This run uses the IHP SG13G2 PDK with a modified .lib file. The gates' delay, capacitance and power values were changed, so the results differ from those of the original IHP SG13G2. The other PDK files (.lef, .gds, wire RC) are unchanged.

### src/rtl/am2909_next_address_controller.sv
// Am2910-class next-address control for a cascade of Am2909 slices: opcode decode, loop counter, stack-depth shadow.
// Optional SEQ_STACK_CHECK_EN: suppress stack over/underflow at the slices and flag it on a sticky ERR.
module am2909_next_address_controller #(
  parameter int unsigned CNT_W = 12,
  parameter int unsigned DEPTH = 4
) (
  input  logic             CP,
  input  logic             RST,
  input  logic [3:0]       I,
  input  logic             CC,
  input  logic             CCEN,
  input  logic [CNT_W-1:0] CNT_D,
  output logic [1:0]       S,
  output logic             FE,
  output logic             PUP,
  output logic             RE,
  output logic             ZERO,
  output logic             PL,
  output logic             MAP,
  output logic             VECT,
  output logic             FULL,
  output logic             CNT_Z,
  output logic             ERR
);

  localparam int unsigned SP_W = $clog2(DEPTH + 1);
  localparam logic [SP_W-1:0] SP_MAX = SP_W'(DEPTH);

  typedef enum logic [3:0] {
    OP_JZ, OP_CJS, OP_JMAP, OP_CJP, OP_PUSH, OP_JSRP, OP_CJV, OP_JRP,
    OP_RFCT, OP_RPCT, OP_CRTN, OP_CJPP, OP_LDCT, OP_LOOP, OP_CONT, OP_TWB
  } op_e;

  localparam logic [1:0] SRC_UPC = 2'b00;
  localparam logic [1:0] SRC_AR  = 2'b01;
  localparam logic [1:0] SRC_STK = 2'b10;
  localparam logic [1:0] SRC_D   = 2'b11;

  logic [CNT_W-1:0] r_cnt;
  logic [SP_W-1:0]  r_sp;
  logic             w_pass;
  logic             w_cnt_z;
  logic             w_push;
  logic             w_pop;
  logic             w_load;
  logic             w_dec;
  logic             w_clr;

  assign w_pass  = CCEN | ~CC;
  assign w_cnt_z = (r_cnt == '0);
  assign CNT_Z   = w_cnt_z;
  assign FULL    = (r_sp == SP_MAX);

`ifdef SEQ_STACK_CHECK_EN
  logic w_stk_err;
  logic r_err;
  assign w_stk_err = (w_push && (r_sp == SP_MAX)) || (w_pop && (r_sp == '0));
  assign ERR       = r_err;
`else
  assign ERR = 1'b0;
`endif

  // Opcode decode into Am2909 control lines and internal counter/stack actions.
  always_comb begin
    S      = SRC_UPC;
    RE     = 1'b1;
    ZERO   = 1'b1;
    PL     = 1'b0;
    MAP    = 1'b1;
    VECT   = 1'b1;
    w_push = 1'b0;
    w_pop  = 1'b0;
    w_load = 1'b0;
    w_dec  = 1'b0;
    w_clr  = 1'b0;
    case (op_e'(I))
      OP_JZ:   begin ZERO = 1'b0; w_clr = 1'b1; end
      OP_CJS:  if (w_pass) begin S = SRC_D; w_push = 1'b1; end
      OP_JMAP: begin S = SRC_D; PL = 1'b1; MAP = 1'b0; end
      OP_CJP:  if (w_pass) S = SRC_D;
      OP_PUSH: begin w_push = 1'b1; w_load = w_pass; end
      OP_JSRP: begin w_push = 1'b1; S = w_pass ? SRC_D : SRC_AR; end
      OP_CJV:  if (w_pass) begin S = SRC_D; PL = 1'b1; VECT = 1'b0; end
      OP_JRP:  S = w_pass ? SRC_D : SRC_AR;
      OP_RFCT: if (!w_cnt_z) begin S = SRC_STK; w_dec = 1'b1; end
               else w_pop = 1'b1;
      OP_RPCT: if (!w_cnt_z) begin S = SRC_D; w_dec = 1'b1; end
      OP_CRTN: if (w_pass) begin S = SRC_STK; w_pop = 1'b1; end
      OP_CJPP: if (w_pass) begin S = SRC_D; w_pop = 1'b1; end
      OP_LDCT: begin w_load = 1'b1; RE = 1'b0; end
      OP_LOOP: if (w_pass) w_pop = 1'b1;
               else S = SRC_STK;
      OP_CONT: ;
      OP_TWB:  if (w_pass) w_pop = 1'b1;
               else if (!w_cnt_z) begin S = SRC_STK; w_dec = 1'b1; end
               else begin S = SRC_D; w_pop = 1'b1; end
      default: ;
    endcase
    // Reset forces Y=0 with every D source and the stack/AR idle.
    if (RST) begin
      S      = SRC_UPC;
      RE     = 1'b1;
      ZERO   = 1'b0;
      PL     = 1'b1;
      MAP    = 1'b1;
      VECT   = 1'b1;
      w_push = 1'b0;
      w_pop  = 1'b0;
      w_load = 1'b0;
      w_dec  = 1'b0;
      w_clr  = 1'b0;
    end
    PUP = w_push;
`ifdef SEQ_STACK_CHECK_EN
    FE  = ~(w_push | w_pop) | w_stk_err;
`else
    FE  = ~(w_push | w_pop);
`endif
  end

  // Loop counter and saturating shadow of the slice stack pointer.
  always_ff @(posedge CP) begin
    if (RST) begin
      r_cnt <= '0;
      r_sp  <= '0;
    end else begin
      if (w_load)     r_cnt <= CNT_D;
      else if (w_dec) r_cnt <= r_cnt - CNT_W'(1);
      if (w_clr)                          r_sp <= '0;
      else if (w_push && r_sp != SP_MAX)  r_sp <= r_sp + SP_W'(1);
      else if (w_pop && r_sp != '0)       r_sp <= r_sp - SP_W'(1);
    end
  end

`ifdef SEQ_STACK_CHECK_EN
  always_ff @(posedge CP) begin
    if (RST)            r_err <= 1'b0;
    else if (w_stk_err) r_err <= 1'b1;
  end
`endif

endmodule

### config.mk
export PLATFORM = ihp-sg13g2
export DESIGN_NAME = am2909_next_address_controller
export DESIGN_NICKNAME = d
export VERILOG_FILES = /design/src/rtl/am2909_next_address_controller.sv
export SDC_FILE = /design/constraint.sdc
export NUM_CORES = 1
export LEC_CHECK = 0
export BUFFER_PORTS_ARGS = -buffer_cell sg13g2_buf_4
export CORE_MARGIN = 35
export CORE_UTILIZATION = 40
export DETAILED_ROUTE_END_ITERATION = 10
export LIB_FILES = /design/modified/sg13g2_stdcell_typ_1p20V_25C.lib
export PLACE_DENSITY = 0.63
export SYNTH_ARGS = -nofsm -noshare
export SYNTH_HDL_FRONTEND = slang
export SYNTH_SLANG_ARGS = --single-unit
export TNS_END_PERCENT = 50
### constraint.sdc
create_clock -name CP -period 1.07 [get_ports CP]
set_input_delay 0.1605 -clock CP [delete_from_list [all_inputs] [get_ports CP]]
set_output_delay 0.1605 -clock CP [all_outputs]
set_load 0.02 [all_outputs]
### ihp-sg13g2_excerpts/config.mk
# Excerpt of ihp-sg13g2/config.mk
# The design's config.mk overrides what is set with ?=.
export DONT_USE_CELLS += \
sg13g2_lgcp_1 \
sg13g2_sighold \
sg13g2_slgcp_1 \
sg13g2_dfrbp_2
export IO_PLACER_V ?= Metal2
export IO_PLACER_H ?= Metal3
export MIN_ROUTING_LAYER    ?= Metal2
export MAX_ROUTING_LAYER    ?= Metal5
### ihp-sg13g2_excerpts/tech.lef
# Excerpt of ihp-sg13g2/lef/sg13g2_tech.lef
LAYER Metal1
  TYPE ROUTING ;
  DIRECTION HORIZONTAL ;
  PITCH 0.42 ;
  WIDTH 0.16 ;
END Metal1
LAYER Metal2
  TYPE ROUTING ;
  DIRECTION VERTICAL ;
  PITCH 0.48 ;
  WIDTH 0.20 ;
END Metal2
LAYER Metal3
  TYPE ROUTING ;
  DIRECTION HORIZONTAL ;
  PITCH 0.42 ;
  WIDTH 0.20 ;
END Metal3
LAYER Metal4
  TYPE ROUTING ;
  DIRECTION VERTICAL ;
  PITCH 0.48 ;
  WIDTH 0.20 ;
END Metal4
LAYER Metal5
  TYPE ROUTING ;
  DIRECTION HORIZONTAL ;
  PITCH 0.42 ;
  WIDTH 0.20 ;
END Metal5
# Excerpt of ihp-sg13g2/lef/sg13g2_stdcell.lef
SITE CoreSite
  CLASS CORE ;
  SIZE 0.48 BY 3.78 ;
END CoreSite
### ihp-sg13g2_excerpts/setRC.tcl
# Excerpt of ihp-sg13g2/setRC.tcl
# kohm/um and pF/um, for estimates until the routed wires are extracted.
set_layer_rc -layer Metal2 -resistance 2.53519E-03 -capacitance 1.69121E-04
set_layer_rc -layer Metal3 -resistance 1.54329E-03 -capacitance 1.82832E-04
set_layer_rc -layer Metal4 -resistance 6.31424E-04 -capacitance 1.66454E-04
set_layer_rc -layer Metal5 -resistance 6.84051E-04 -capacitance 8.57431E-05
set_wire_rc -signal -resistance 2.07259E-03 -capacitance 1.73072E-04
set_wire_rc -clock -resistance 2.48603E-03 -capacitance 1.44812E-04
### ihp-sg13g2_excerpts/modified/cells.lib
/* modified .lib (not the original values) */
/* Excerpt of the modified library that the flow read. Cells: for some kinds of gate, the type with
   the most total area after synthesis (run 1). It also covers part of the worst setup path after
   layout (run 1). Some of that path's arcs have their delay table, with only the index points near
   the path's slews and loads. Of an arc's conditions, only those that set its delay on the path are
   kept. The other tables are samples, cut to their first index points. Everything else is left out.
   */
/* /design/modified/sg13g2_stdcell_typ_1p20V_25C.lib (modified) */
library (sg13g2_stdcell_typ_1p20V_25C) {
  delay_model : table_lookup;
  capacitive_load_unit (1,pf);
  leakage_power_unit : "1pW";
  time_unit : "1ns";
  voltage_unit : "1V";
  nom_voltage : 1.2;
  power_lut_template (POWER_7x7ds1) {
    variable_1 : input_transition_time;
    variable_2 : total_output_net_capacitance;
  }
  lu_table_template (TIMING_DELAY_7x7ds1) {
    variable_1 : input_net_transition;
    variable_2 : total_output_net_capacitance;
  }
  power_lut_template (passive_POWER_7x1ds1) {
    variable_1 : input_transition_time;
  }
  cell (sg13g2_a21o_1) {
    area : 12.7008;
    pin (X) {
      direction : "output";
      function : "((A1*A2)+B1)";
      max_capacitance : 0.3;
      timing () {
        related_pin : "A1";
        timing_sense : positive_unate;
        timing_type : combinational;
        when : "!B1";
        cell_fall (TIMING_DELAY_7x7ds1) {
          index_1 ("0.0186, 0.0966");
          index_2 ("0.001, 0.0234");
          values ( \
            "0.0662625, 0.112082", \
            "0.0877781, 0.134086" \
          );
        }
      }
    }
    pin (A1) {
      direction : "input";
      capacitance : 0.00266323;
    }
    pin (A2) {
      direction : "input";
      capacitance : 0.00275119;
    }
    pin (B1) {
      direction : "input";
      capacitance : 0.002579;
    }
  }
  cell (sg13g2_a21oi_1) {
    area : 9.072;
    cell_leakage_power : 84.713;
    pin (Y) {
      direction : "output";
      function : "!((A1*A2)+B1)";
      max_capacitance : 0.3;
    }
    pin (A1) {
      direction : "input";
      capacitance : 0.00295364;
    }
    pin (A2) {
      direction : "input";
      capacitance : 0.0029885;
    }
    pin (B1) {
      direction : "input";
      capacitance : 0.00282072;
    }
  }
  cell (sg13g2_and3_1) {
    area : 12.7008;
    cell_leakage_power : 139.329;
    pin (X) {
      direction : "output";
      function : "(A*B*C)";
      max_capacitance : 0.3;
      timing () {
        related_pin : "A";
        timing_sense : positive_unate;
        timing_type : combinational;
        cell_rise (TIMING_DELAY_7x7ds1) {
          index_1 ("0.0186, 0.0966");
          index_2 ("0.001, 0.0234, 0.039");
          values ( \
            "0.103385, 0.190334, 0.240892", \
            "0.139955, 0.227491, 0.278379" \
          );
        }
      }
    }
    pin (A) {
      direction : "input";
      capacitance : 0.00271322;
    }
    pin (B) {
      direction : "input";
      capacitance : 0.00269042;
    }
    pin (C) {
      direction : "input";
      capacitance : 0.00269905;
    }
  }
  cell (sg13g2_buf_1) {
    area : 7.2576;
    cell_leakage_power : 78.3251;
    pin (X) {
      direction : "output";
      function : "A";
      max_capacitance : 0.3;
      timing () {
        related_pin : "A";
        timing_sense : positive_unate;
        timing_type : combinational;
        cell_rise (TIMING_DELAY_7x7ds1) {
          index_1 ("0.0186, 0.0966, 0.174");
          index_2 ("0.001, 0.0234, 0.039");
          values ( \
            "0.0352876, 0.0818736, 0.112813", \
            "0.0589118, 0.105952, 0.136941", \
            "0.0736895, 0.121253, 0.152184" \
          );
        }
        cell_fall (TIMING_DELAY_7x7ds1) {
          index_1 ("0.0186, 0.0966, 0.174");
          index_2 ("0.001, 0.0234");
          values ( \
            "0.0374158, 0.0766026", \
            "0.0606917, 0.100917", \
            "0.0748489, 0.116059" \
          );
        }
      }
    }
    pin (A) {
      direction : "input";
      capacitance : 0.00208232;
    }
  }
  cell (sg13g2_dfrbpq_1) {
    area : 48.9888;
    cell_leakage_power : 714.722;
    pin (Q) {
      direction : "output";
      function : "IQ";
      max_capacitance : 0.3;
    }
    pin (CLK) {
      direction : "input";
      capacitance : 0.00213265;
      internal_power () {
        rise_power (passive_POWER_7x1ds1) {
          index_1 ("0.0186, 0.0966");
          values ( \
            "0.00916884, 0.00884821" \
          );
        }
      }
    }
    pin (D) {
      direction : "input";
      capacitance : 0.00109311;
    }
    pin (RESET_B) {
      direction : "input";
      capacitance : 0.00391673;
    }
    ff (IQ,IQN) {
      clear : "RESET_B'";
      clocked_on : "CLK";
      next_state : "D";
    }
  }
  cell (sg13g2_dfrbpq_2) {
    area : 50.8032;
    pin (Q) {
      direction : "output";
      function : "IQ";
      max_capacitance : 0.6;
      timing () {
        related_pin : "CLK";
        timing_sense : non_unate;
        timing_type : rising_edge;
        cell_fall (TIMING_DELAY_7x7ds1) {
          index_1 ("0.0186, 0.0966");
          index_2 ("0.001, 0.0468, 0.078");
          values ( \
            "0.165128, 0.226877, 0.261586", \
            "0.202329, 0.264007, 0.298753" \
          );
        }
      }
    }
    pin (CLK) {
      direction : "input";
      capacitance : 0.00213988;
    }
    pin (D) {
      direction : "input";
      capacitance : 0.00109593;
    }
    pin (RESET_B) {
      direction : "input";
      capacitance : 0.00395065;
    }
    ff (IQ,IQN) {
      clear : "RESET_B'";
      clocked_on : "CLK";
      next_state : "D";
    }
  }
  cell (sg13g2_inv_1) {
    area : 5.4432;
    cell_leakage_power : 59.853;
    pin (Y) {
      direction : "output";
      function : "!(A)";
      max_capacitance : 0.3;
      timing () {
        related_pin : "A";
        timing_sense : negative_unate;
        timing_type : combinational;
        cell_rise (TIMING_DELAY_7x7ds1) {
          index_1 ("0.0186, 0.0966, 0.174");
          index_2 ("0.001, 0.0234");
          values ( \
            "0.0213873, 0.0882928", \
            "0.0414267, 0.132474", \
            "0.0514377, 0.167471" \
          );
        }
      }
    }
    pin (A) {
      direction : "input";
      capacitance : 0.00289612;
    }
  }
  cell (sg13g2_nand3_1) {
    area : 9.072;
    cell_leakage_power : 59.2857;
    pin (Y) {
      direction : "output";
      function : "!(A*B*C)";
      max_capacitance : 0.3;
      internal_power () {
        related_pin : "C";
        rise_power (POWER_7x7ds1) {
          index_1 ("0.0186, 0.0966, 0.174");
          index_2 ("0.001, 0.0234");
          values ( \
            "0.00237494, 0.00238697", \
            "0.00216054, 0.00227923", \
            "0.00222102, 0.00222227" \
          );
        }
      }
    }
    pin (A) {
      direction : "input";
      capacitance : 0.00262059;
    }
    pin (B) {
      direction : "input";
      capacitance : 0.00273864;
    }
    pin (C) {
      direction : "input";
      capacitance : 0.00271104;
    }
  }
  cell (sg13g2_nand4_1) {
    area : 10.8864;
    pin (Y) {
      direction : "output";
      function : "!(A*B*C*D)";
      max_capacitance : 0.3;
      timing () {
        related_pin : "C";
        timing_sense : negative_unate;
        timing_type : combinational;
        cell_fall (TIMING_DELAY_7x7ds1) {
          index_1 ("0.0186, 0.0966");
          index_2 ("0.001, 0.0234");
          values ( \
            "0.0760221, 0.246829", \
            "0.100646, 0.275618" \
          );
        }
      }
    }
    pin (A) {
      direction : "input";
      capacitance : 0.00261264;
    }
    pin (B) {
      direction : "input";
      capacitance : 0.00273941;
    }
    pin (C) {
      direction : "input";
      capacitance : 0.00275645;
    }
    pin (D) {
      direction : "input";
      capacitance : 0.0027294;
    }
  }
  cell (sg13g2_nor2_1) {
    area : 7.2576;
    cell_leakage_power : 98.679;
    pin (Y) {
      direction : "output";
      function : "!(A+B)";
      max_capacitance : 0.3;
    }
    pin (A) {
      direction : "input";
      capacitance : 0.00310149;
    }
    pin (B) {
      direction : "input";
      capacitance : 0.00297744;
    }
  }
  cell (sg13g2_nor4_2) {
    area : 21.7728;
    pin (Y) {
      direction : "output";
      function : "!(A+B+C+D)";
      max_capacitance : 0.6;
      timing () {
        related_pin : "A";
        timing_sense : negative_unate;
        timing_type : combinational;
        cell_rise (TIMING_DELAY_7x7ds1) {
          index_1 ("0.0186, 0.0966");
          index_2 ("0.001, 0.0468");
          values ( \
            "0.0756187, 0.262558", \
            "0.0929288, 0.280242" \
          );
        }
      }
    }
    pin (A) {
      direction : "input";
      capacitance : 0.00587406;
    }
    pin (B) {
      direction : "input";
      capacitance : 0.0058315;
    }
    pin (C) {
      direction : "input";
      capacitance : 0.0057855;
    }
    pin (D) {
      direction : "input";
      capacitance : 0.00564465;
    }
  }
  cell (sg13g2_o21ai_1) {
    area : 9.072;
    cell_leakage_power : 121.574;
    pin (Y) {
      direction : "output";
      function : "!((A1+A2)*B1)";
      max_capacitance : 0.3;
      timing () {
        related_pin : "A1";
        timing_sense : negative_unate;
        timing_type : combinational;
        cell_rise (TIMING_DELAY_7x7ds1) {
          index_1 ("0.0186, 0.0966");
          index_2 ("0.001, 0.0234");
          values ( \
            "0.0608258, 0.203501", \
            "0.086767, 0.232989" \
          );
        }
      }
      internal_power () {
        related_pin : "B1";
        rise_power (POWER_7x7ds1) {
          index_1 ("0.0186, 0.0966, 0.174");
          index_2 ("0.001, 0.0234");
          values ( \
            "0.00182971, 0.00238457", \
            "0.00166401, 0.00212956", \
            "0.00182421, 0.00197327" \
          );
        }
      }
    }
    pin (A1) {
      direction : "input";
      capacitance : 0.00256238;
    }
    pin (A2) {
      direction : "input";
      capacitance : 0.00253886;
    }
    pin (B1) {
      direction : "input";
      capacitance : 0.00243932;
    }
  }
  cell (sg13g2_or4_1) {
    area : 14.5152;
    cell_leakage_power : 125.35;
    pin (X) {
      direction : "output";
      function : "(A+B+C+D)";
      max_capacitance : 0.3;
      timing () {
        related_pin : "A";
        timing_sense : positive_unate;
        timing_type : combinational;
        cell_rise (TIMING_DELAY_7x7ds1) {
          index_1 ("0.0186, 0.0966");
          index_2 ("0.001, 0.0234, 0.039");
          values ( \
            "0.071603, 0.145422, 0.192259", \
            "0.117268, 0.190925, 0.237777" \
          );
        }
      }
    }
    pin (A) {
      direction : "input";
      capacitance : 0.00188913;
    }
    pin (B) {
      direction : "input";
      capacitance : 0.00182292;
    }
    pin (C) {
      direction : "input";
      capacitance : 0.001799;
    }
    pin (D) {
      direction : "input";
      capacitance : 0.00173907;
    }
  }
  cell (sg13g2_tiehi) {
    area : 7.2576;
    cell_leakage_power : 69.6793;
    pin (L_HI) {
      direction : "output";
      function : "1";
    }
  }
  cell (sg13g2_xor2_1) {
    area : 14.5152;
    cell_leakage_power : 190.362;
    pin (X) {
      direction : "output";
      function : "(A^B)";
      max_capacitance : 0.3;
      timing () {
        related_pin : "A";
        timing_sense : non_unate;
        timing_type : combinational;
        cell_rise (TIMING_DELAY_7x7ds1) {
          index_1 ("0.0186, 0.0966, 0.174");
          index_2 ("0.001, 0.0234");
          values ( \
            "0.0422829, 0.13728", \
            "0.0628845, 0.161112", \
            "0.075492, 0.181174" \
          );
        }
      }
    }
    pin (A) {
      direction : "input";
      capacitance : 0.00517074;
    }
    pin (B) {
      direction : "input";
      capacitance : 0.00462205;
    }
  }
}
(results with the modified .lib)
# Word-level counts from Yosys, hierarchy flattened
# Index checks and enable logic that the tools add are counted.
[word_totals]
ff_bits = 15
in_bits = 20
output_inout_bits = 12
word_cells = 78
[classes]
addsub = 3
eq_ne = 16
mux = 40
n_bitwise = 4
n_reduce_logical = 13
[ops]
columns = ["op", "count"]
rows = [
  ["4-bit equality test (second input constant)", 7],
  ["12-bit two-way mux", 2],
  ["1-bit two-way mux", 22],
  ["4-bit by 3-bit equality test with 1-bit output (second input constant)", 4],
  ["2-bit two-way mux", 8],
  ["2-bit case mux with 8 select lines", 1],
  ["12-bit logical NOT", 1],
  ["12-bit by 1-bit subtractor with 12-bit output (second input constant)", 1],
  ["4-bit by 2-bit equality test with 1-bit output (second input constant)", 2],
  ["1-bit case mux with 2 select lines", 4],
  ["2-bit OR reduction", 4],
  ["3-bit two-way mux", 2],
  ["4-bit by 1-bit equality test with 1-bit output (second input constant)", 1],
  ["4-bit logical NOT", 1],
  ["2-bit nonzero test", 2],
  ["4-bit OR reduction", 1],
  ["3-bit by 1-bit adder with 3-bit output (second input constant)", 1],
  ["3-bit equality test (second input constant)", 1],
  ["3-bit inequality test (second input constant)", 1],
  ["1-bit case mux with 3 select lines", 1],
  ["3-bit nonzero test", 1],
  ["3-bit OR reduction", 1],
  ["3-bit by 1-bit subtractor with 3-bit output (second input constant)", 1],
  ["1-bit logical AND", 2],
  ["2 further kinds", 4],
]

# Longest topological paths before layout
# Gate-level depths: netlist (run 1).
[logic_depth]
word_depth = 8
ltp_mapped = 7

# Least setup slack after synthesis (run 1)
# Ideal clock, no wire load.
[synth_timing]
path_type = "register to output"
startpoint = "register r_cnt[9]"
endpoint = "output FE"
arrival_time_ns = 1.025
required_time_ns = 0.910
slack_ns = -0.115
stages_incl_launch_ff = 7
cell_sequence = "dfrbpq_1 -> nor4_2 -> nand4_1 -> inv_2 -> a221oi_1 -> o21ai_1 -> inv_1"
[synth_between]
elab_chain_len = 7
[synth_rtl]
columns = ["element", "line_no", "source"]
rows = [
  ["start, declared", "39", "logic [CNT_W-1:0] r_cnt;"],
  ["start signal, assigned", "128", "else if (w_dec) r_cnt <= r_cnt - CNT_W'(1);"],
  ["12-bit logical NOT *", "50", "assign w_cnt_z = (r_cnt == '0);"],
  ["named net CNT_Z", "22", "output logic CNT_Z,"],
  ["1-bit two-way mux *", "85, 95", ""],
  ["1-bit two-way mux", "94", "OP_TWB: if (w_pass) w_pop = 1'b1;"],
  ["1-bit case mux with 3 select lines *", "76", "case (op_e'(I))"],
  ["1-bit two-way mux *", "100", "if (RST) begin"],
  ["1-bit bitwise OR *", "117", "FE = ~(w_push | w_pop);"],
  ["1-bit inverter *", "117", ""],
  ["end, declared", "14", "output logic FE,"],
]
# Mark *: on every way through the listed nets, which the timed path passes. The rest lies on a longest branch.

# Final worst setup path (run 1)
[layout_timing]
startpoint = "register r_cnt[4]"
endpoint = "register r_sp[0]"
[layout_between]
elab_chain_len = 7
[layout_rtl]
columns = ["element", "line_no", "source"]
rows = [
  ["12-bit logical NOT *", "50", ""],
  ["1-bit two-way mux *", "85, 95", ""],
  ["1-bit two-way mux", "94", ""],
  ["1-bit case mux with 3 select lines *", "76", ""],
  ["1-bit two-way mux *", "100", ""],
  ["1-bit logical AND *", "131", "else if (w_pop && r_sp != '0) r_sp <= r_sp - SP_W'(1);"],
  ["2-bit nonzero test (no line) *", "--", ""],
  ["end signal, assigned", "130", "else if (w_push && r_sp != SP_MAX) r_sp <= r_sp + SP_W'(1);"],
  ["end signal, assigned", "131", ""],
  ["end, declared", "40", "logic [SP_W-1:0] r_sp;"],
]
# Mark *: on every way between the ends. The rest lies on a longest branch, timed or not.
# A chain may end at the register's enable or synchronous reset.

# The excerpt's cells in the synthesized netlist (run 1)
[synth_cells_by_type]
columns = ["lib_cell", "count", "area_um2"]
rows = [
  ["dfrbpq_1", 15, 734.8],
  ["o21ai_1", 22, 199.6],
  ["nand3_1", 20, 181.4],
  ["a21oi_1", 19, 172.4],
  ["nor2_1", 18, 130.6],
  ["buf_1", 14, 101.6],
  ["nand4_1", 8, 87.1],
  ["inv_1", 12, 65.3],
  ["a21o_1", 5, 63.5],
  ["and3_1", 5, 63.5],
  ["nor4_2", 2, 43.5],
  ["or4_1", 2, 29.0],
  ["xor2_1", 1, 14.5],
  ["tiehi", 1, 7.3],
  ["types not in the excerpt (17)", 55, 558.7],
  ["all cells", 199, 2453.0],
]

# Cell delays on the worst setup path of the routed design (run 1)
# With extracted wires. A load is pins plus wire; the timer also models wire resistance, so a delay can differ from the table's value at that load.
[layout_launch]
path_type = "register to register"
launch_clk_at_ns = 0.1203
[layout_path_arcs]
columns = ["lib_cell", "pins", "edge_in_out", "wire_delay_in_ns", "in_slew_ns", "fanout", "output_load_pF", "cell_delay_ns", "out_arrival_ns"]
rows = [
  ["dfrbpq_2", "CLK->Q", "rise->fall", 0.0000, 0.0238, 2, 0.0112, 0.1813, 0.3016],
  ["buf_8", "A->X", "fall->fall", 0.0000, 0.0303, 2, 0.0101, 0.0510, 0.3526],
  ["nor4_2", "A->Y", "fall->rise", 0.0001, 0.0141, 2, 0.0094, 0.1089, 0.4616],
  ["buf_1", "A->X", "rise->rise", 0.0001, 0.0929, 2, 0.0084, 0.0733, 0.5350],
  ["nand4_1", "C->Y", "rise->fall", 0.0000, 0.0318, 1, 0.0029, 0.0950, 0.6300],
  ["buf_1", "A->X", "fall->fall", 0.0000, 0.0741, 2, 0.0101, 0.0701, 0.7002],
  ["a21o_1", "A1->X", "fall->fall", 0.0002, 0.0292, 3, 0.0103, 0.0882, 0.7885],
  ["o21ai_1", "A1->Y", "fall->rise", 0.0001, 0.0343, 2, 0.0100, 0.1233, 0.9119],
  ["buf_1", "A->X", "rise->rise", 0.0000, 0.1211, 1, 0.0048, 0.0716, 0.9836],
  ["buf_1", "A->X", "rise->rise", 0.0001, 0.0233, 1, 0.0048, 0.0446, 1.0283],
  ["buf_1", "A->X", "rise->rise", 0.0001, 0.0206, 1, 0.0032, 0.0405, 1.0688],
  ["buf_1", "A->X", "rise->rise", 0.0000, 0.0164, 1, 0.0030, 0.0388, 1.1077],
  ["buf_1", "A->X", "rise->rise", 0.0000, 0.0157, 1, 0.0043, 0.0412, 1.1489],
  ["a221oi_1", "A1->Y", "rise->fall", 0.0000, 0.0190, 1, 0.0014, 0.0384, 1.1873],
]
[layout_path_end]
arrival_time_ns = 1.1873
required_time_ns = 1.0694
slack_ns = -0.1179

(results with the modified .lib)
==> results of run 1 <==
cells in the mapped netlist (3+ instances only):
cell | count | share of area, %
o21ai_1 | 22 | 8.1
and2_1 | 4 | 1.5
nand4_1 | 8 | 3.6
buf_1 | 14 | 4.1
a221oi_1 | 6 | 3.6
nor2b_1 | 4 | 1.5
a21o_1 | 5 | 2.6
nor4_1 | 4 | 1.8
a22oi_1 | 3 | 1.3
nor2_1 | 18 | 5.3
nand2_1 | 12 | 3.6
and3_1 | 5 | 2.6
nor3_1 | 8 | 3.0
and4_1 | 3 | 1.8
nand3_1 | 20 | 7.4
a21oi_1 | 19 | 7.0
inv_1 | 12 | 2.7
dfrbpq_1 | 15 | 30
logic make-up after synthesis:
group                     after synthesis  share of synthesized area [%]
DFF                                    15                          29.96
other                                   2                         0.5917
buffers and inverters                  27                          7.101
xor gates and xnor gates                1                         0.5917
AOI/OAI and AO/OA                      55                          22.63
and+or+nand+nor                        99                          39.13
state kept, by name (all words and copies together), names as in the netlist:
| register | cells |
|---|---|
| r_cnt | 12 |
| r_sp | 3 |
worst paths after layout:
kind,to,slack (ns),cells after the start
setup / recovery,r_sp[0]$_SDFFE_PP0P_,-0.12,13
hold / removal,r_cnt[0]$_SDFFE_PP0P_,0.18,3
setup reg to reg,r_sp[0]$_SDFFE_PP0P_,-0.12,13
hold reg to reg,r_cnt[11]$_SDFFE_PP0P_,0.30,2
per-stage QoR:
step | worst slack [ns] | utilization [%] | hold WS, ns | power (mW) | setup TNS (ns)
floorplan | -0.06907 | - | 0.2504 | 0.8763 | -0.1452
global placement | -0.02968 | 57.99 | 0.3005 | 1.052 | -0.04282
detailed placement | -0.02363 | 57.99 | 0.2991 | 1.061 | -0.05728
CTS | -0.1225 | 61.32 | 0.1787 | 1.413 | -0.4615
global route | -0.1939 | 63.42 | 0.1879 | 1.528 | -0.8053
finish | -0.1179 | 63.42 | 0.1844 | 1.450 | -0.4285
where the power goes:
group | internal [mW] | total, mW | switching, mW
clock | 0.187 | 0.321 | 0.134
sequential | 0.664 | 0.680 | 0.0166
combinational | 0.216 | 0.449 | 0.233
critical path: stages, from the launching register on:
cell and delay, ns:
dfrbpq_2 0.18, buf_8 0.05, nor4_2 0.11, buf_1 0.07
nand4_1 0.10, buf_1 0.07, a21o_1 0.09, o21ai_1 0.12
buf_1 0.07, buf_1 0.04, buf_1 0.04, buf_1 0.04
buf_1 0.04, a221oi_1 0.04
cell type report:
type | count | area (sq um)
inverter | 13 | 78.02
multi-input combinational | 155 | 1560
clock buffer | 8 | 96.16
tie | 16 | 116.1
sequential | 15 | 742.1
timing repair buffer | 90 | 970.7
fill | 309 | 2056
timing repair:
item                                    in CTS  in global routing
pin swaps                                   11                 12
hold buffers                                 0                  0
resized for setup                            6                 11
endpoints found under the setup margin       5                 10
setup buffers                                9                  6
per-layer routing:
layer	global-route usage [%]	part of all wire (%)
Metal3	7.144	46
Metal4	0	4.0
Metal5	0	0
Metal2	10.05	49
==> reports/summary.txt, run 1 <==
DRC - 0
Starting DRT DRC Count - 113
Mapped Area - 0.002453 sq mm
Synth Area per Inst - 12.33 sq um
total grt overflow - 0
clk slew on worst S/H paths - 0.03 ns
Crit Path Class - reg2reg
max-fanout violation count - 0
Site Rows - 19
Num CTS Buffers - 5
wire per inst - 23.32 um
HP Class - in2reg
I/O Buffers - 30
crit-path max FO - 3
total placed cells including tap cells - 274
failing checks - negative setup slack
Post-synth top flop - dfrbpq_1
Synth Register Bits - 15
TritonCTS clock tree - done
Metal3 wire len - 3.220 mm
WL Metal2 - 3.427 mm
die footprint - 0.02200 sq mm
yosys warns - 1
Final GP Congestion - 0.5295
Worst-Skew Late Latency - 0.12 ns
largest net degree at the start of global routing - 9
tap cell count - 0
placed cell areas - 0.003259 sq mm
core area - 0.005619 sq mm
Final Cell Area - 0.003563 sq mm
leakage power - 163.1 nW
routed vias/inst - 6.027
Final Setup Violations - 6
Worst VDD drop - 8649 uV
crit share post-route - 111.0%
vias in the first global route - 1,826
Least-Margin Pin Slew - 0.1783 ns
DPL Wire Length - 5.598 mm
Cells after Synth - 199
Via Count - 1,790
clk buf depth - 2
first-pass GRT wire length - 10.72 mm
CP required - 1.07 ns
Ports - 32
htree depth - 2
initial antenna violation count - 0
reg2reg start - r_cnt[4]$_SDFFE_PP0P_
Chip Width - 148.3 um
GR Util All Layers - 4.227%
Layout area overhead - 45.27%
Slew Limit Headroom - 92.89%
share of layout cells above drive strength 1 - 20.54%
commonest non-fill, non-tap cell in the layout - buf_1
Final WS setup - -0.1179 ns
WL Metal4 - 280 um
number of max-cap violations - 0
RSZ-0062 raised after global routing - true
CTS sink cnt - 15
root buffer cell - buf_4
kind of end point of the critical path - flip-flop
Cell variety after synth - 31
WP data arrival - 1.19 ns
status - complete, but fails checks
crit start category - flip-flop
post-route ant nets - 0
n_diodes - 0
Non-Filler Instances - 297
most frequent cells in the layout - buf_1 (52), buf_4 (34), o21ai_1 (22)
Final nets - 316
register area share after synthesis - 29.96%
Worst Setup SP - r_cnt[4]$_SDFFE_PP0P_
final slew viol count - 0
hold path start - CNT_D[0]
fin crit period - 1.188 ns
Initial Util - 43.66%
total routed wirelength - 6.927 mm
Pwr Density - 407.0 mW/mm^2
final setup skew - 0.002913 ns
f_max - 0.8418 GHz
router iterations before antenna repair - 4
Hold Fails Final Rpt - 0
die height - 148.3 um
Power figures use the tool's default switching activity.
==> run 2: changes to the inputs <==
--- a/config.mk
+++ b/config.mk
@@ -10,7 +10,7 @@
 export CORE_UTILIZATION = 40
 export DETAILED_ROUTE_END_ITERATION = 10
 export LIB_FILES = /design/modified/sg13g2_stdcell_typ_1p20V_25C.lib
-export PLACE_DENSITY = 0.63
+export PLACE_DENSITY = 0.61
 export SYNTH_ARGS = -nofsm -noshare
 export SYNTH_HDL_FRONTEND = slang
 export SYNTH_SLANG_ARGS = --single-unit
==> constraint.sdc (replaced) <==
create_clock -name CP -period 1.5 [get_ports CP]
set_input_delay 0.225 -clock CP [delete_from_list [all_inputs] [get_ports CP]]
set_output_delay 0.225 -clock CP [all_outputs]
set_load 0.05 [all_outputs]
(results with the modified .lib)
==> reports/summary.txt, run 2 (synthesized netlist as in run 1, its figures left out) <==
status - finished, final reports clean
busiest grt layer - Metal2
total grt overflow - 0 (unchanged)
vias in the first global route - 1,590 (-13%)
Worst VDD drop - 2783 uV (-68%)
initial antenna violation count - 0 (unchanged)
first-pass GRT wire length - 9.885 mm (-7.8%)
I/O Buffers - 30 (unchanged)
share of layout cells above drive strength 1 - 16.60% (-3.9 points)
final setup skew - 0.003850 ns (+0.0009368 ns)
HP Class - in2reg
Largest register FFs - 12 (unchanged)
root buffer cell - buf_4
f_max - 0.7052 GHz
Pwr Density - 306.0 mW/mm^2 (-25%)
Power, Total - 948.8 uW (-35%)
total routed wirelength - 6.270 mm (-9.5%)
Post-CTS Hold Fix Bufs - 0 (unchanged)
tap cell count - 0 (unchanged)
sequential group share of total power - 51.3% (+4.4 points)
Worst path slowest cell - dfrbpq_1
Final Setup Violations - 0 (-6)
WP data arrival - 1.19 ns (about the same)
Metal4 Usage GRT - 0% (unchanged)
Worst-Skew Late Latency - 0.12 ns (about the same)
Chip Width - 148.3 um (unchanged)
Starting DRT DRC Count - 87 (-23%)
Initial Util - 43.66% (unchanged)
Final nets - 274 (-13%)
router iterations before antenna repair - 4 (unchanged)
CTS sink cnt - 15 (unchanged)
Most flops, register - r_cnt
DRC - 0 (unchanged)
P_sw - 264.2 uW (-31%)
largest net degree at the start of global routing - 9 (unchanged)
RSZ-0062 raised after global routing - true
Crit Path Class - reg2out
routed vias/inst - 6.253 (+3.8%)
clk slew on worst S/H paths - 0.03 ns (about the same)
Num CTS Buffers - 5 (unchanged)
kind of end point of the critical path - primary output
fin crit period - 1.418 ns
power share of the clock group - 22.1% (about the same)
final slew viol count - 0 (unchanged)
post-CTS sizing - 0 (-6)
Slowest Stage Delay on Critical Path - 0.21 ns (+0.03 ns)
Switching Fraction - 27.85% (+1.4 points)
crit share post-route - 94.54%
core area - 0.005619 sq mm (unchanged)
setup bufs post-CTS - 0 (-9)
die footprint - 0.02200 sq mm (unchanged)
crit-path max FO - 5 (+2)
DPL Wire Length - 5.200 mm (-7.1%)
Final GP Congestion - 0.5171 (-2.3%)
Slew Limit Headroom - 89.91% (-3.0 points)
post-route ant nets - 0 (unchanged)
Site Rows - 19 (unchanged)
GR Util All Layers - 3.917% (-0.31 points)
Least-Margin Pin Slew - 0.2530 ns (+0.07466 ns)
Hold Fails Final Rpt - 0 (unchanged)
die height - 148.3 um (unchanged)
Pint - 684.4 uW (-36%)
CP required - 1.27 ns (+0.20 ns)
wire per inst - 24.78 um (+6.3%)
n_diodes - 0 (unchanged)
TritonCTS clock tree - done
htree depth - 2 (unchanged)
leakage power - 190.1 nW (+17%)
commonest non-fill, non-tap cell in the layout - buf_4
biggest regs - r_cnt: 12 flops, r_sp: 3 flops
clk buf depth - 2 (unchanged)
CP Cell Sequence - nor4_2, nand4_1, buf_1, buf_1, o21ai_1, a21oi_1, o21ai_1, buf_4
Via Count - 1,582 (-12%)
Metal2 GRT Util - 9.872% (-0.18 points)
crit start category - flip-flop
max-fanout violation count - 0 (unchanged)
most frequent cells in the layout - buf_4 (35), o21ai_1 (22), nand3_1 (20)
number of max-cap violations - 0 (unchanged)
Layout area overhead - 26.41%
Fin Setup TNS - 0 ns (+0.4285 ns)
Ports - 32 (unchanged)
Metal3 Use GR - 6.181% (-0.96 points)
Gate power share - 26.7% (-4.3 points)
[run 2: cell type report]
type	instances	area [sq um]
flip-flops and latches	15	734.8
fillers	353	2518
multi-input cells	155	1530
clock buffers	6	81.65
repair buffers	48	566.1
tie cells	16	116.1
inverters	13	72.58
[run 2: power by group through the flow]
stage	sequential [mW]	combinational (mW)	clock (mW)
after floorplan	0.485	0.160	0
after global placement	0.489	0.246	0
after detailed placement	0.489	0.250	0
after CTS	0.486	0.251	0.213
after global routing	0.488	0.281	0.229
final	0.486	0.253	0.209
[run 2: metrics by stage]
stage | area [sq um] | cells | hold WS (ns) | worst slack (ns) | utilization (%)
global placement | 3012 | 246 | 0.3008 | 0.2267 | 53.60
detailed placement | 3012 | 246 | 0.3001 | 0.1862 | 53.60
finish | 3101 | 253 | 0.2492 | 0.08191 | 55.18
floorplan | 2555 | 213 | 0.2723 | 0.08298 | -
CTS | 3094 | 252 | 0.2446 | 0.09443 | 55.05
global route | 3101 | 253 | 0.2488 | -0.002608 | 55.18
[run 2: layer usage]
layer	part of all wire, %	wire length [um]
Metal4	2.2	136
Metal3	44	2785
Metal2	53	3348
Metal5	0	0
[run 2: worst max-delay path, delay by kind of cell (launching register included)]
family	cells	cell delay [ns]
simple gates	2	0.36
flops	1	0.21
buf+inv	3	0.24
compound gates	3	0.24
[run 2: worst paths after layout]
path                                        startpoint                     end  slack [ns]  depth (start not counted)
worst max-delay path             r_cnt[9]$_SDFFE_PP0P_                    S[0]        0.08                          8
worst max register to register   r_cnt[3]$_SDFFE_PP0P_  r_cnt[10]$_SDFFE_PP0P_        0.19                          5
worst min register to register  r_cnt[11]$_SDFFE_PP0P_  r_cnt[11]$_SDFFE_PP0P_        0.31                          2
worst min-delay path                          CNT_D[0]   r_cnt[0]$_SDFFE_PP0P_        0.25                          3
==> run 3: changes to the inputs <==
--- a/config.mk
+++ b/config.mk
@@ -7,10 +7,10 @@
 export LEC_CHECK = 0
 export BUFFER_PORTS_ARGS = -buffer_cell sg13g2_buf_4
 export CORE_MARGIN = 35
-export CORE_UTILIZATION = 40
+export CORE_UTILIZATION = 60
 export DETAILED_ROUTE_END_ITERATION = 10
 export LIB_FILES = /design/modified/sg13g2_stdcell_typ_1p20V_25C.lib
-export PLACE_DENSITY = 0.61
+export PLACE_DENSITY = 0.86
 export SYNTH_ARGS = -nofsm -noshare
 export SYNTH_HDL_FRONTEND = slang
 export SYNTH_SLANG_ARGS = --single-unit
(results with the modified .lib)
==> reports/summary.txt, run 3 (synthesized netlist as in run 1, its figures left out) <==
Starting DRT DRC Count - 133 (+53%)
Slew Limit Headroom - 90.50% (+0.59 points)
TritonCTS clock tree - done
HP Class - in2reg
status - finished, final reports clean
Worst-Skew Late Latency - 0.11 ns (about the same)
P_sw - 250.4 uW (-5.2%)
fill count - 180 (-49%)
most frequent cells in the layout - buf_4 (30), o21ai_1 (22), nand3_1 (20)
htree depth - 2 (unchanged)
GR Util All Layers - 4.668% (+0.75 points)
Buf+Inv Stages, Crit Path - 2 (-1)
WP data arrival - 1.16 ns (-0.03 ns)
commonest non-fill, non-tap cell in the layout - buf_4
power share of the clock group - 16.2% (-5.9 points)
post-CTS sizing - 0 (unchanged)
Switching Fraction - 28.39% (+0.54 points)
Largest delay share family, worst path - simple AND/OR/NAND/NOR gates
number of max-cap violations - 0 (unchanged)
I/O Buffers - 30 (unchanged)
RSZ-0062 raised after global routing - false
Pint - 631.5 uW (-7.7%)
Num CTS Buffers - 5 (unchanged)
reg2reg start - r_cnt[3]$_SDFFE_PP0P_
DPL Wire Length - 5.049 mm (-2.9%)
Fin Setup TNS - 0 ns (unchanged)
Layout area overhead - 24.70%
wire per inst - 24.23 um (-2.2%)
max-fanout violation count - 0 (unchanged)
routed vias/inst - 6.526 (+4.4%)
initial antenna violation count - 0 (unchanged)
Hold Fails Final Rpt - 0 (unchanged)
total routed wirelength - 6.081 mm (-3.0%)
DRC - 0 (unchanged)
Largest register FFs - 12 (unchanged)
die height - 133.9 um (-9.7%)
fin crit period - 1.383 ns (-0.03472 ns)
die footprint - 0.01794 sq mm (-18%)
clk buf depth - 2 (unchanged)
Worst VDD drop - 2105 uV (-24%)
Worst path slowest cell - dfrbpq_1
Ports - 32 (unchanged)
Post-CTS Hold Fix Bufs - 0 (unchanged)
Initial Util - 63.53% (+20 points)
largest net degree at the start of global routing - 9 (unchanged)
setup bufs post-CTS - 0 (unchanged)
router iterations before antenna repair - 4 (unchanged)
tap cell count - 0 (unchanged)
crit start category - flip-flop
Gate power share - 28.6% (+1.9 points)
Most flops, register - r_cnt
biggest regs - r_cnt: 12 flops, r_sp: 3 flops
first-pass GRT wire length - 9.792 mm (-0.94%)
kind of end point of the critical path - primary output
CTS sink cnt - 15 (unchanged)
core area - 0.003861 sq mm (-31%)
total grt overflow - 0 (unchanged)
final slew viol count - 0 (unchanged)
Power, Total - 882.0 uW (-7.0%)
vias in the first global route - 1,560 (-1.9%)
Final nets - 272 (-0.73%)
Final GP Congestion - 0.5286 (+2.2%)
root buffer cell - buf_2
crit share post-route - 92.22% (-2.3 points)
Least-Margin Pin Slew - 0.2382 ns (-0.01477 ns)
Site Rows - 16 (-3)
sequential group share of total power - 55.1% (+3.8 points)
final setup skew - 0.002995 ns (-0.0008550 ns)
Slowest Stage Delay on Critical Path - 0.21 ns (about the same)
share of layout cells above drive strength 1 - 16.73% (+0.13 points)
Worst Setup SP - r_cnt[3]$_SDFFE_PP0P_
hold path start - RST
CP Cell Sequence - nor4_1, nand4_1, buf_1, o21ai_1, a21oi_1, o21ai_1, buf_4
Pwr Density - 288.3 mW/mm^2 (-5.8%)
leakage power - 69.75 nW (-63%)
crit-path max FO - 7 (+2)
Chip Width - 133.9 um (-9.7%)
pre-CTS setup slack - 0.1984 ns (+0.01220 ns)
Final Setup Violations - 0 (unchanged)
Via Count - 1,638 (+3.5%)
n_diodes - 0 (unchanged)
Final WS setup - 0.1166 ns (+0.03472 ns)
cell mode on critical path - o21ai_1
clk slew on worst S/H paths - 0.03 ns (about the same)
post-route ant nets - 0 (unchanged)
Reg2Reg Setup Slack - 0.17 ns (-0.02 ns)
Crit Path Class - reg2out
CP required - 1.27 ns (about the same)
f_max - 0.7229 GHz (+2.5%)
==> run 3: worst register-to-register path, stage delays in order (launching register included) <==
cell      delay, ns
dfrbpq_1       0.21
or4_1          0.27
nor4_2         0.09
nand4_1        0.24
and4_1         0.19
or4_1          0.21
==> run 3: layout make-up <==
type | instances | area (sq um) | area share, %
Multi-Input combinational cell | 155 | 1530 | 50.00
Clock buffer | 6 | 54.43 | 1.779
Timing Repair Buffer | 46 | 551.6 | 18.03
Tie cell | 16 | 116.1 | 3.796
Sequential cell | 15 | 734.8 | 24.02
Inverter | 13 | 72.58 | 2.372
==> run 3: stage by stage <==
step	hold slack (ns)	std cells	cell area (sq um)	utilization (%)
3_3_place_gp	0.3029	245	3005	77.82
5_1_grt	0.2250	251	3059	79.23
3_5_place_dp	0.3058	245	3005	77.82
4_1_cts	0.2301	251	3059	79.23
6_report	0.2330	251	3059	79.23
2_1_floorplan	0.2723	213	2555	-
==> run 3: final timing paths <==
check / endpoint / cells after the start
max: S[0] / 7
min: r_cnt[0]$_SDFFE_PP0P_ / 2
max reg2reg: r_cnt[10]$_SDFFE_PP0P_ / 5
min reg2reg: r_cnt[1]$_SDFFE_PP0P_ / 2
==> run 3: power by group through the flow <==
stage	Sequential (mW)	Combinational, mW	Clock, mW
CTS	0.486	0.249	0.147
finish	0.486	0.253	0.143
global placement	0.488	0.240	0
detailed placement	0.490	0.247	0
floorplan	0.485	0.160	0
global route	0.487	0.277	0.160
==> run 3: per-layer routing <==
| metal | up-vias | track usage, % | wire, um |
|---|---|---|---|
| Metal4 | 2 | 0 | 344 |
| Metal3 | 80 | 7.035 | 2660 |
| Metal5 | - | 0 | 6 |
| Metal2 | 734 | 12.19 | 3070 |
| Metal1 | 822 | - | - |
